**config.mk**
```make
export PLATFORM = ihp-sg13g2
export DESIGN_NAME = rv32_mod_lsu_ctrl
export DESIGN_NICKNAME = d
export VERILOG_FILES = /design/src/rtl/rv32_mod_lsu_ctrl.sv
export SDC_FILE = /design/constraint.sdc
export NUM_CORES = 1
export LEC_CHECK = 0
export ABC_AREA = 1
export BUFFER_PORTS_ARGS = -buffer_cell sg13g2_buf_2
export CAP_MARGIN = 25
export CORE_MARGIN = 20
export CORE_UTILIZATION = 35
export CTS_BUF_LIST = sg13g2_buf_8
export DETAILED_ROUTE_END_ITERATION = 10
export GPL_ROUTABILITY_DRIVEN = 1
export MAX_ROUTING_LAYER = Metal4
export PLACE_DENSITY = 0.53
export SYNTH_ARGS = -nofsm -noshare
export SYNTH_HDL_FRONTEND = slang
export SYNTH_SLANG_ARGS = --single-unit
```
**constraint.sdc**
```tcl
create_clock -name clk -period 4.39 [get_ports clk]
set_input_delay 0.878 -clock clk [delete_from_list [all_inputs] [get_ports clk]]
set_output_delay 0.878 -clock clk [all_outputs]
set_load 0.02 [all_outputs]
```
**src/rtl/rv32_mod_lsu_ctrl.sv**
```systemverilog
// Load/store bus sequencer: IDLE -> WAIT -> DONE, registered bus request, load lane extraction.
// Misaligned or illegal-width accesses complete with error without touching the bus.
module rv32_mod_lsu_ctrl #(
  parameter int unsigned TIMEOUT_CYCLES = 255
) (
  input  logic        clk,
  input  logic        rstn,
  input  logic        start,
  input  logic [3:0]  ram_req,
  input  logic        ram_wr,
  input  logic [31:0] addr,
  input  logic [31:0] wdata,
  output logic        bus_req,
  output logic        bus_wr,
  output logic [31:0] bus_addr,
  output logic [3:0]  bus_be,
  output logic [31:0] bus_wdata,
  input  logic        bus_ack,
  input  logic        bus_err,
  input  logic [31:0] bus_rdata,
  output logic        stall,
  output logic        done,
  output logic [31:0] rdata,
  output logic        error
);

  typedef enum logic [1:0] {S_IDLE, S_WAIT, S_DONE} state_t;

  localparam logic [1:0] W_BYTE = 2'b00;
  localparam logic [1:0] W_HALF = 2'b01;
  localparam logic [1:0] W_WORD = 2'b10;

  state_t      state, state_nxt;
  logic [31:0] cnt;
  logic [1:0]  off_q, width_q;
  logic        uns_q;
  logic        illegal, timeout_hit, exit_wait;
  logic [3:0]  be_new;
  logic [31:0] wdata_new, load_ext;
  logic [7:0]  byte_lane;
  logic [15:0] half_lane;
  logic        unused_ram_req;

  assign unused_ram_req = ram_req[3];

  assign illegal = (ram_req[1:0] == 2'b11) ||
                   (ram_req[1:0] == W_HALF && addr[0]) ||
                   (ram_req[1:0] == W_WORD && addr[1:0] != 2'b00);

  // TIMEOUT_CYCLES == 0 disables the forced completion entirely.
  assign timeout_hit = (TIMEOUT_CYCLES != 0) && (cnt == TIMEOUT_CYCLES - 1);
  assign exit_wait   = bus_ack || bus_err || timeout_hit;

  always_comb begin
    be_new    = 4'b1111;
    wdata_new = wdata;
    case (ram_req[1:0])
      W_BYTE: begin
        be_new    = 4'b0001 << addr[1:0];
        wdata_new = {4{wdata[7:0]}};
      end
      W_HALF: begin
        be_new    = addr[1] ? 4'b1100 : 4'b0011;
        wdata_new = {2{wdata[15:0]}};
      end
      default: ;
    endcase
  end

  always_comb begin
    byte_lane = bus_rdata[{off_q, 3'b000} +: 8];
    half_lane = off_q[1] ? bus_rdata[31:16] : bus_rdata[15:0];
    case (width_q)
      W_BYTE:  load_ext = {{24{byte_lane[7] & ~uns_q}}, byte_lane};
      W_HALF:  load_ext = {{16{half_lane[15] & ~uns_q}}, half_lane};
      default: load_ext = bus_rdata;
    endcase
  end

  always_ff @(posedge clk or negedge rstn) begin
    if (!rstn) state <= S_IDLE;
    else       state <= state_nxt;
  end

  always_comb begin
    state_nxt = state;
    case (state)
      S_IDLE:  if (start) state_nxt = illegal ? S_DONE : S_WAIT;
      S_WAIT:  if (exit_wait) state_nxt = S_DONE;
      S_DONE:  state_nxt = S_IDLE;
      default: state_nxt = S_IDLE;
    endcase
  end

  // stall is forced low while reset is asserted even if start is high.
  always_comb begin
    done  = (state == S_DONE);
    stall = rstn && ((state == S_IDLE && start) || state == S_WAIT);
  end

  always_ff @(posedge clk or negedge rstn) begin
    if (!rstn) begin
      bus_req   <= 1'b0;
      bus_wr    <= 1'b0;
      bus_addr  <= '0;
      bus_be    <= '0;
      bus_wdata <= '0;
      off_q     <= '0;
      width_q   <= '0;
      uns_q     <= 1'b0;
      cnt       <= '0;
      rdata     <= '0;
      error     <= 1'b0;
    end else begin
      case (state)
        S_IDLE: begin
          if (start) begin
            if (illegal) begin
              error <= 1'b1;
              rdata <= '0;
            end else begin
              bus_req   <= 1'b1;
              bus_wr    <= ram_wr;
              bus_addr  <= {addr[31:2], 2'b00};
              bus_be    <= be_new;
              bus_wdata <= wdata_new;
              off_q     <= addr[1:0];
              width_q   <= ram_req[1:0];
              uns_q     <= ram_req[2];
              cnt       <= '0;
            end
          end
        end
        S_WAIT: begin
          // err dominates ack; ack on the timeout cycle still completes normally
          if (bus_err || (timeout_hit && !bus_ack)) begin
            error <= 1'b1;
            rdata <= '0;
          end else if (bus_ack) begin
            error <= 1'b0;
            rdata <= bus_wr ? 32'h0 : load_ext;
          end
          if (exit_wait) begin
            bus_req   <= 1'b0;
            bus_wr    <= 1'b0;
            bus_addr  <= '0;
            bus_be    <= '0;
            bus_wdata <= '0;
          end else begin
            cnt <= cnt + 32'd1;
          end
        end
        S_DONE: begin
          error <= 1'b0;
          rdata <= '0;
        end
        default: ;
      endcase
    end
  end

endmodule

```
==> results.sh, run 1 <==
export IMPL_fin_ws_ps=2010
export IMPL_die_x_microns=230
export IMPL_ctsResizeCount=0
export IMPL_row_count=49
export IMPL_ioPinCount=211
export IMPL_whs_ps=285
export IMPL_gp_congestion=0.717
export IMPL_fmax_mhz=421
export IMPL_violations="max-fanout violations"
export IMPL_ant_nets=0
export IMPL_fin_cells=1162
export IMPL_htreeDepth=5
export IMPL_clock_power_share_pct=27.5
export IMPL_start_kind="primary input"
export IMPL_die_area_sq_mm=0.0529
export IMPL_metal2Wirelength_mm=15.7
export IMPL_yosys_warnings=1
export IMPL_drive_gt1_share_pct=23.5
export IMPL_power_leakage_nw=1270
export IMPL_port_buffers=207
export IMPL_routed_top_layer="Metal4"
export IMPL_fin_area_sq_mm=0.0160
export IMPL_syn_avg_cell_area_sq_um=14.7
export IMPL_setup_viol=0
export IMPL_dpl_cell_area_sq_mm=0.0147
export IMPL_skew_ps=6.25
export IMPL_hp_start="bus_addr[4]"
export IMPL_overflow=0
export IMPL_cts_root_buf="buf_8"
export IMPL_holdPathStages=2
export IMPL_num_vias=6432
export IMPL_grt_pass1_vias=6865
export IMPL_ys_ff_latch=140
export IMPL_min_period_ps=2380
export IMPL_yosysTopAreaCell="dfrbpq_1"
export IMPL_hold_end="bus_addr[4]"
export IMPL_cts_max_path_buffers=3
export IMPL_cp_end_kind="output port"
export IMPL_dp_hpwl_mm=25.3
export IMPL_drc=0
export IMPL_fin_crit_sh_pct=54.1
export IMPL_pre_cts_ws_ps=1730
export IMPL_syn_inst=861
export IMPL_p_comb_share_pct=22.5
export IMPL_grt_use_total_pct=10.9
export IMPL_syn_area_sq_mm=0.0126
export IMPL_cts_buffers=49
export IMPL_reg2reg_to="rdata[27]"
export IMPL_dp_cells=1101
export IMPL_cts_tree="built"
export IMPL_holdCritPathClass="flop to flop"
export IMPL_r2r_setup_slack_ps=2210
export IMPL_crit_arrival_ps=1500
export IMPL_relSlewSlack_pct=86.5
export IMPL_wl_metal4_microns=276
export IMPL_internal_power_mw=3.36
export IMPL_routed_wl_mm=31.5
export IMPL_core_sq_mm=0.0351
export IMPL_wl_metal3_mm=15.5
export IMPL_worstMarginPinSlew_ps=338
export IMPL_rr_startpoint="cnt[14]"
export IMPL_cts_setup_buffers=0
export IMPL_switching_share_pct=26.1
export IMPL_seq_power_share_pct=50.0
export IMPL_clock_sinks=140
export IMPL_via_per_inst=5.54
export IMPL_vdd_drop_max_mv=3.68
export IMPL_rr_worst_depth=13
export IMPL_rsz0062_at_grt="false"
export IMPL_taps=0
export IMPL_synth_top_area_share_pct=54.3
export IMPL_finish_net_count=1258
export IMPL_powerDensity_mw_per_mm2=285
export IMPL_worstPathRequired_ps=3510
export IMPL_cap_violations=0
export IMPL_die_h_microns=230
export IMPL_area_delta_synth_final_pct=26.2
export IMPL_outcome="finished with violations"
export IMPL_diodes=0
export IMPL_clkLatencyLatePin_ps=310
export IMPL_synthTopCellsByArea="dfrbpq_1, o21ai_1, inv_1"
export IMPL_grt_start_max_net_pins=17
export IMPL_setup_tns_ps=0
export IMPL_slew_violations=0
export IMPL_drv_fanout=1
export IMPL_cp_max_fo=8
export IMPL_crit_type="primary input to output port"
export IMPL_cts_clk_slew_worst_paths_ps=30
export IMPL_hold_viol_final=0
export IMPL_switchingPower_mw=1.19
export IMPL_antenna_found_initial=0
export IMPL_ys_types=27
export IMPL_ctsHoldBuffers=0
export IMPL_avgRoutedWirePerCell_microns=27.1
export IMPL_initial_core_util_pct=36.0
export IMPL_layout_commonest_cell="buf_2"
export IMPL_grt_pass1_wl_mm=47.0
export IMPL_layout_common_cells="buf_2, inv_1, o21ai_1"
export IMPL_drt_initial_drc_count=251
export IMPL_ys_seq_area_share_pct=54.3
export IMPL_firstDrtPassIters=4
-- Yosys cell counts --
master and instances:
o21ai_1 146, inv_1 170, nand3b_1 1, tielo 1, inv_2 4, a21o_1 11, nor2_2 6, nor3_1 24
nand2_2 4, nor4_1 4, and3_1 3, buf_1 36, nor2_1 44, dfrbpq_1 140, buf_2 8, nand4_1 8
a21oi_1 34, a221oi_1 4, nor3_2 3, and2_1 2, nand3_1 43, nand2b_1 9, nand2_1 126, buf_4 1
a22oi_1 17, mux2_1 7, nor2b_1 5
-- worst max-delay path: stages --
cell    delay [ps]
buf_2          140
inv_1           60
nor3_1         240
buf_2          180
-- registers in the layout (all words and copies together) (netlist names) --
| name | count |
|---|---|
| bus_addr | 30 |
| bus_be | 4 |
| bus_req | 1 |
| bus_wdata | 32 |
| bus_wr | 1 |
| cnt | 32 |
| error | 1 |
| off_q | 2 |
| rdata | 32 |
| state | 2 |
| uns_q | 1 |
| width_q | 2 |
-- power groups by stage --
stage | clock [mW] | combinational [mW] | sequential, mW
2_1_floorplan | 0 | 0.454 | 2.42
3_3_place_gp | 0 | 1.03 | 2.29
3_5_place_dp | 0 | 1.04 | 2.28
4_1_cts | 1.27 | 1.04 | 2.27
5_1_grt | 1.33 | 1.14 | 2.30
6_report | 1.25 | 1.02 | 2.27
-- layer usage --
metal,track usage (%),vias to the layer above
Metal1,-,3469
Metal2,17.8,2885
Metal3,14.0,78
Metal4,0.0167,0
Metal5,-,-
-- worst max path at each step --
stage                    start           end  cells past startpoint
finish                    rstn         stall                      4
global placement    ram_req[1]  bus_addr[12]                     14
global route        ram_req[1]  bus_addr[13]                     14
CTS                       rstn         stall                      4
detailed placement  ram_req[1]  bus_addr[13]                     14
floorplan                start         stall                      2
-- cell families (layout without fill, tap and decap cells) --
group	Yosys count	after routing	share of synthesized area [%]
simple gates	282	282	18.4
buf+inv	219	519	10.3
mux	7	7	1.01
flops	140	140	54.3
compound gates	212	212	15.9
other cells	1	2	0.0574
-- metrics by stage --
step | total power [mW] | util, %
4_1_cts | 4.58 | 45.4
3_3_place_gp | 3.32 | 42.0
5_1_grt | 4.77 | 45.4
3_5_place_dp | 3.32 | 42.0
2_1_floorplan | 2.87 | -
6_report | 4.54 | 45.4
-- final cells by class --
type,instances,area (sq um)
Inverter,174,954
Clock buffer,49,1160
Tie cell,2,14.5
Fill cell,2224,19200
Clock inverter,12,65.3
Timing Repair Buffer,284,2440
Sequential cell,140,6860
Multi-Input combinational cell,501,4470
No activity file was read; power rests on OpenSTA's default activity.
==> run 2, diff against run 1 <==
- PLACE_DENSITY: 0.53 -> 0.56
- clock period: 4.39 -> 2.06 ns (I/O delays scaled with it)
==> run 2 against run 1 <==
Effect of this change:
- the run still ends with max-fanout violations unresolved
- non-clock buffer count grew 20
- sequential power grew 110%
- sequential share of layout area shrank 0.60 points
- critical endpoint is now rdata[5]
- largest power group unchanged
==> results.sh, run 2 (same netlist as run 1, synthesis figures left out) <==
export IMPL_power_leakage_nw=1260
export IMPL_cap_violations=0
export IMPL_diodes=0
export IMPL_htreeDepth=5
export IMPL_gp_congestion=0.722
export IMPL_slew_violations=0
export IMPL_violations="max-fanout violations"
export IMPL_wl_metal3_mm=15.6
export IMPL_worstPathRequired_ps=2230
export IMPL_setup_viol=0
export IMPL_drive_gt1_share_pct=24.2
export IMPL_ioPinCount=211
export IMPL_grt_use_total_pct=11.2
export IMPL_cts_tree="built"
export IMPL_fill_cells=2217
export IMPL_die_x_microns=230
export IMPL_multi_input_area_sq_mm=0.00447
export IMPL_drc=0
export IMPL_r2r_setup_slack_ps=270
export IMPL_port_buffers=207
export IMPL_firstDrtPassIters=5
export IMPL_fmax_mhz=560
export IMPL_fin_crit_sh_pct=86.7
export IMPL_antenna_found_initial=0
export IMPL_die_area_sq_mm=0.0529
export IMPL_min_period_ps=1790
export IMPL_cts_buffers=49
export IMPL_clkLatencyLatePin_ps=310
export IMPL_setup_tns_ps=0
export IMPL_metal2Wirelength_mm=15.9
export IMPL_outcome="finished with violations"
export IMPL_drt_initial_drc_count=227
export IMPL_dp_hpwl_mm=26.0
export IMPL_taps=0
export IMPL_drv_fanout=1
export IMPL_fin_util_pct=46.1
export IMPL_rsz0062_at_grt="false"
export IMPL_cts_setup_buffers=0
export IMPL_core_sq_mm=0.0351
export IMPL_avgRoutedWirePerCell_microns=27.2
export IMPL_cpMostUsedCell="nand3_1"
export IMPL_crit_slowest_cell="dfrbpq_1"
export IMPL_routed_wl_mm=32.1
export IMPL_via_per_inst=5.50
export IMPL_whs_ps=282
export IMPL_layout_commonest_cell="buf_2"
export IMPL_finish_net_count=1278
export IMPL_grt_pass1_vias=6965
export IMPL_crit_type="flop to flop"
export IMPL_cp_max_fo=8
export IMPL_grt_start_max_net_pins=17
export IMPL_cp_end_kind="flop"
export IMPL_clock_sinks=140
export IMPL_cts_clk_slew_worst_paths_ps=30
export IMPL_row_count=49
export IMPL_relSlewSlack_pct=85.8
export IMPL_layout_common_cells="buf_2, inv_1, o21ai_1"
export IMPL_worstMarginPinSlew_ps=357
export IMPL_top_regs="bus_wdata x32, cnt x32, rdata x32"
export IMPL_hold_viol_final=0
export IMPL_start_kind="flop"
export IMPL_crit_arrival_ps=1960
export IMPL_initial_core_util_pct=36.0
export IMPL_skew_ps=6.98
export IMPL_wl_metal4_microns=637
export IMPL_ant_nets=0
export IMPL_crit_chain="inv_1 -> nand4_1 -> nor4_1 -> nand3_1 -> nand3_1 -> nand2_1 -> nor2_1 -> buf_8 -> buf_4 -> buf_1 -> nand3_1 -> o21ai_1"
export IMPL_vdd_drop_max_mv=7.72
export IMPL_power_mw=9.75
export IMPL_ctsResizeCount=0
export IMPL_num_vias=6498
export IMPL_cts_root_buf="buf_8"
export IMPL_ctsHoldBuffers=0
export IMPL_die_h_microns=230
export IMPL_holdCritPathClass="primary input to flop"
export IMPL_powerDensity_mw_per_mm2=603
export IMPL_cts_max_path_buffers=3
export IMPL_seq_area_sq_mm=0.00686
export IMPL_max_stage_delay_ps=180
export IMPL_grt_pass1_wl_mm=48.1
export IMPL_area_delta_synth_final_pct=28.0
export IMPL_overflow=0
==> run 2: layout make-up <==
| type | instances | share of cell area (%) |
|---|---|---|
| sequential | 140 | 42.4 |
| multi-input combinational | 501 | 27.6 |
| timing repair buffer | 304 | 16.5 |
| clock buffer | 49 | 7.14 |
| inverter | 174 | 5.90 |
| clock inverter | 12 | 0.404 |
| tie | 2 | 0.0897 |
==> run 2: metal layers <==
metal | vias up | track usage [%] | part of all wire (%)
Metal5 | - | - | 0
Metal4 | 0 | 0.234 | 2.0
Metal3 | 77 | 14.1 | 49
Metal2 | 2909 | 18.5 | 50
Metal1 | 3512 | - | -
==> run 2: power by group <==
group / total [mW] / switching (mW) / internal, mW
registers: 4.85 / 0.242 / 4.61
logic: 2.26 / 1.41 / 0.849
clock network: 2.64 / 0.888 / 1.75
==> run 2: through the flow <==
| step | worst slack [ps] | cells | cell area, sq um |
|---|---|---|---|
| global route | 47.0 | 1182 | 16200 |
| floorplan | 591 | 862 | 12600 |
| global placement | 133 | 1121 | 15000 |
| finish | 274 | 1182 | 16200 |
| detailed placement | 141 | 1121 | 15000 |
| CTS | 229 | 1182 | 16200 |
==> run 2: final timing paths <==
path	to	depth (start not counted)	startpoint
worst max register to register	rdata[5]	12	cnt[21]
worst min-delay path	bus_addr[15]	3	addr[15]
max in group asynchronous	bus_wdata[26]	4	rstn
min in group asynchronous	bus_wdata[4]	1	rstn
worst max-delay path	rdata[5]	12	cnt[21]
worst min register to register	bus_wdata[30]	2	bus_wdata[30]
==> run 2: critical path, delay by kind of cell (launching register included) <==
kind / cells / cell delay [ps]
compound gates: 1 / 50
buf+inv: 4 / 470
flops: 1 / 180
simple gates: 7 / 960
==> run 3, diff against run 2 <==
- BUFFER_PORTS_ARGS: -buffer_cell sg13g2_buf_2 -> -buffer_cell sg13g2_buf_4
- CORE_MARGIN: 20 -> 25
- HOLD_SLACK_MARGIN: default -> 0.03
==> run 3 against run 2 <==
Effect of this change:
- design area grew 6.4%
- non-clock buffer count shrank 6
- total power increased by 3.2%
- critical path type unchanged
- critical endpoint is now rdata[19]
- cell count decreased by 0.51%
- the run still ends with max-fanout violations unresolved
- global-route usage shrank 0.49 points
- maximum frequency up 2.0%
- routed wire length rose by 4.7%
- clock skew increased by 1.1 ps
- first-iteration DRC count increased by 32%
- largest power group unchanged
- setup slack better by 34 ps
- via count increased by 0.55%
- clock power about the same
- largest cell class unchanged
==> results.sh, run 3 (same netlist as run 1, synthesis figures left out) <==
export IMPL_routed_top_layer="Metal4"
export IMPL_clock_sinks=140
export IMPL_avgRoutedWirePerCell_microns=28.6
export IMPL_routed_wl_mm=33.7
export IMPL_skew_ps=8.08
export IMPL_ant_nets=0
export IMPL_cts_max_path_buffers=3
export IMPL_ctsHoldBuffers=0
export IMPL_die_x_microns=240
export IMPL_gp_congestion=0.723
export IMPL_ioPinCount=211
export IMPL_multi_input_area_sq_mm=0.00447
export IMPL_num_vias=6534
export IMPL_worstMarginPinSlew_ps=393
export IMPL_core_sq_mm=0.0350
export IMPL_row_count=49
export IMPL_dpl_cell_area_sq_mm=0.0160
export IMPL_initial_core_util_pct=36.1
export IMPL_internal_power_mw=7.47
export IMPL_wl_metal4_microns=532
export IMPL_rsz0062_at_grt="false"
export IMPL_clock_power_share_pct=26.5
export IMPL_grt_pass1_wl_mm=50.2
export IMPL_metal2Wirelength_mm=16.5
export IMPL_slew_violations=0
export IMPL_seq_power_share_pct=48.4
export IMPL_firstDrtPassIters=4
export IMPL_path_delay_family="simple AND/OR/NAND/NOR gates"
export IMPL_fin_area_sq_mm=0.0172
export IMPL_finish_net_count=1272
export IMPL_outcome="finished with violations"
export IMPL_ctsResizeCount=0
export IMPL_drive_gt1_share_pct=23.8
export IMPL_p_comb_share_pct=25.2
export IMPL_area_delta_synth_final_pct=36.2
export IMPL_top_regs="bus_wdata x32, cnt x32, rdata x32"
export IMPL_drv_fanout=1
export IMPL_cts_setup_buffers=0
export IMPL_crit_chain="nand2_1 -> inv_1 -> nand2_1 -> nor4_1 -> nand3_1 -> nand3_1 -> nand2_1 -> nor2_1 -> buf_8 -> buf_1 -> buf_1 -> nand3_1 -> o21ai_1"
export IMPL_crit_arrival_ps=1920
export IMPL_fill_cells=2142
export IMPL_fmax_mhz=571
export IMPL_switchingPower_mw=2.59
export IMPL_holdCritPathClass="primary input to flop"
export IMPL_seq_area_sq_mm=0.00686
export IMPL_fin_crit_sh_pct=85.0
export IMPL_antenna_found_initial=0
export IMPL_die_h_microns=240
export IMPL_path_buf_inv=4
export IMPL_whs_ps=280
export IMPL_power_leakage_nw=1220
export IMPL_relSlewSlack_pct=84.3
export IMPL_powerDensity_mw_per_mm2=585
export IMPL_cts_tree="built"
export IMPL_setup_tns_ps=0
export IMPL_grt_start_max_net_pins=17
export IMPL_grt_pass1_vias=7094
export IMPL_wl_metal3_mm=16.7
export IMPL_htreeDepth=5
export IMPL_vdd_drop_max_mv=12.8
export IMPL_cp_end_kind="flop"
export IMPL_max_stage_delay_ps=190
export IMPL_drc=0
export IMPL_die_area_sq_mm=0.0576
export IMPL_start_kind="flop"
export IMPL_layout_commonest_cell="buf_4"
export IMPL_switching_share_pct=25.8
export IMPL_grt_use_total_pct=10.7
export IMPL_layout_common_cells="buf_4, inv_1, o21ai_1"
export IMPL_cp_max_fo=8
export IMPL_cts_root_buf="buf_8"
export IMPL_crit_slowest_cell="dfrbpq_1"
export IMPL_diodes=0
export IMPL_overflow=0
export IMPL_drt_initial_drc_count=299
export IMPL_via_per_inst=5.56
export IMPL_cts_clk_slew_worst_paths_ps=30
export IMPL_cap_violations=0
export IMPL_cts_buffers=49
export IMPL_fin_util_pct=49.1
export IMPL_setup_viol=0
export IMPL_hold_viol_final=0
export IMPL_min_period_ps=1750
export IMPL_port_buffers=207
export IMPL_taps=0
export IMPL_dp_hpwl_mm=27.6
export IMPL_violations="max-fanout violations"
export IMPL_worstPathRequired_ps=2230
export IMPL_clkLatencyLatePin_ps=310
export IMPL_crit_type="flop to flop"
## run 3: cell types whose count changed in the layout (fill, tap and decap cells not counted)
cell   change
buf_8      -1
buf_4    +203
buf_2    -208
## run 3: final timing paths
kind	start	endpoint	slack (ps)	cells past startpoint
worst max-delay path	cnt[5]	rdata[19]	310	13
worst min-delay path	addr[7]	bus_addr[7]	280	3
worst max register to register	cnt[5]	rdata[19]	310	13
worst min register to register	bus_wdata[25]	bus_wdata[25]	290	2
max in group asynchronous	rstn	rdata[5]	1040	4
min in group asynchronous	rstn	cnt[19]	470	2
## run 3: area by class of cell
| type | instances | share of cell area [%] |
|---|---|---|
| Timing Repair Buffer | 298 | 21.5 |
| Multi-Input combinational cell | 501 | 26.0 |
| Clock buffer | 49 | 6.71 |
| Tie cell | 2 | 0.0843 |
| Clock inverter | 12 | 0.379 |
| Inverter | 174 | 5.54 |
| Sequential cell | 140 | 39.8 |
## run 3: stage by stage
step                worst slack (ps)  instances  total power [mW]
floorplan                        591        862              6.12
global placement                 230       1115              7.46
detailed placement               207       1115              7.48
CTS                              322       1176              10.2
global route                     144       1176              10.6
finish                           308       1176              10.1
## run 3: metal layers
layer   vias to the layer above  track usage, %
Metal4                        0               0
Metal3                       75            13.7
Metal1                     3491               -
Metal2                     2968            17.7
Metal5                        -               -
## run 3: power by group through the flow
stage | registers [mW] | logic (mW) | clock network [mW]
2_1_floorplan | 5.15 | 0.967 | 0
3_3_place_gp | 4.90 | 2.57 | 0
3_5_place_dp | 4.90 | 2.58 | 0
4_1_cts | 4.88 | 2.59 | 2.70
5_1_grt | 4.93 | 2.80 | 2.84
6_report | 4.87 | 2.53 | 2.66
## run 3: worst reg2reg max path, stage by stage (launching register included)
cell and delay, ps:
dfrbpq_1 190, nand2_1 80, inv_1 60, nand2_1 80, nor4_1 170, nand3_1 130, nand3_1 130, nand2_1 90
nor2_1 110, buf_8 120, buf_1 140, buf_1 170, nand3_1 100, o21ai_1 60
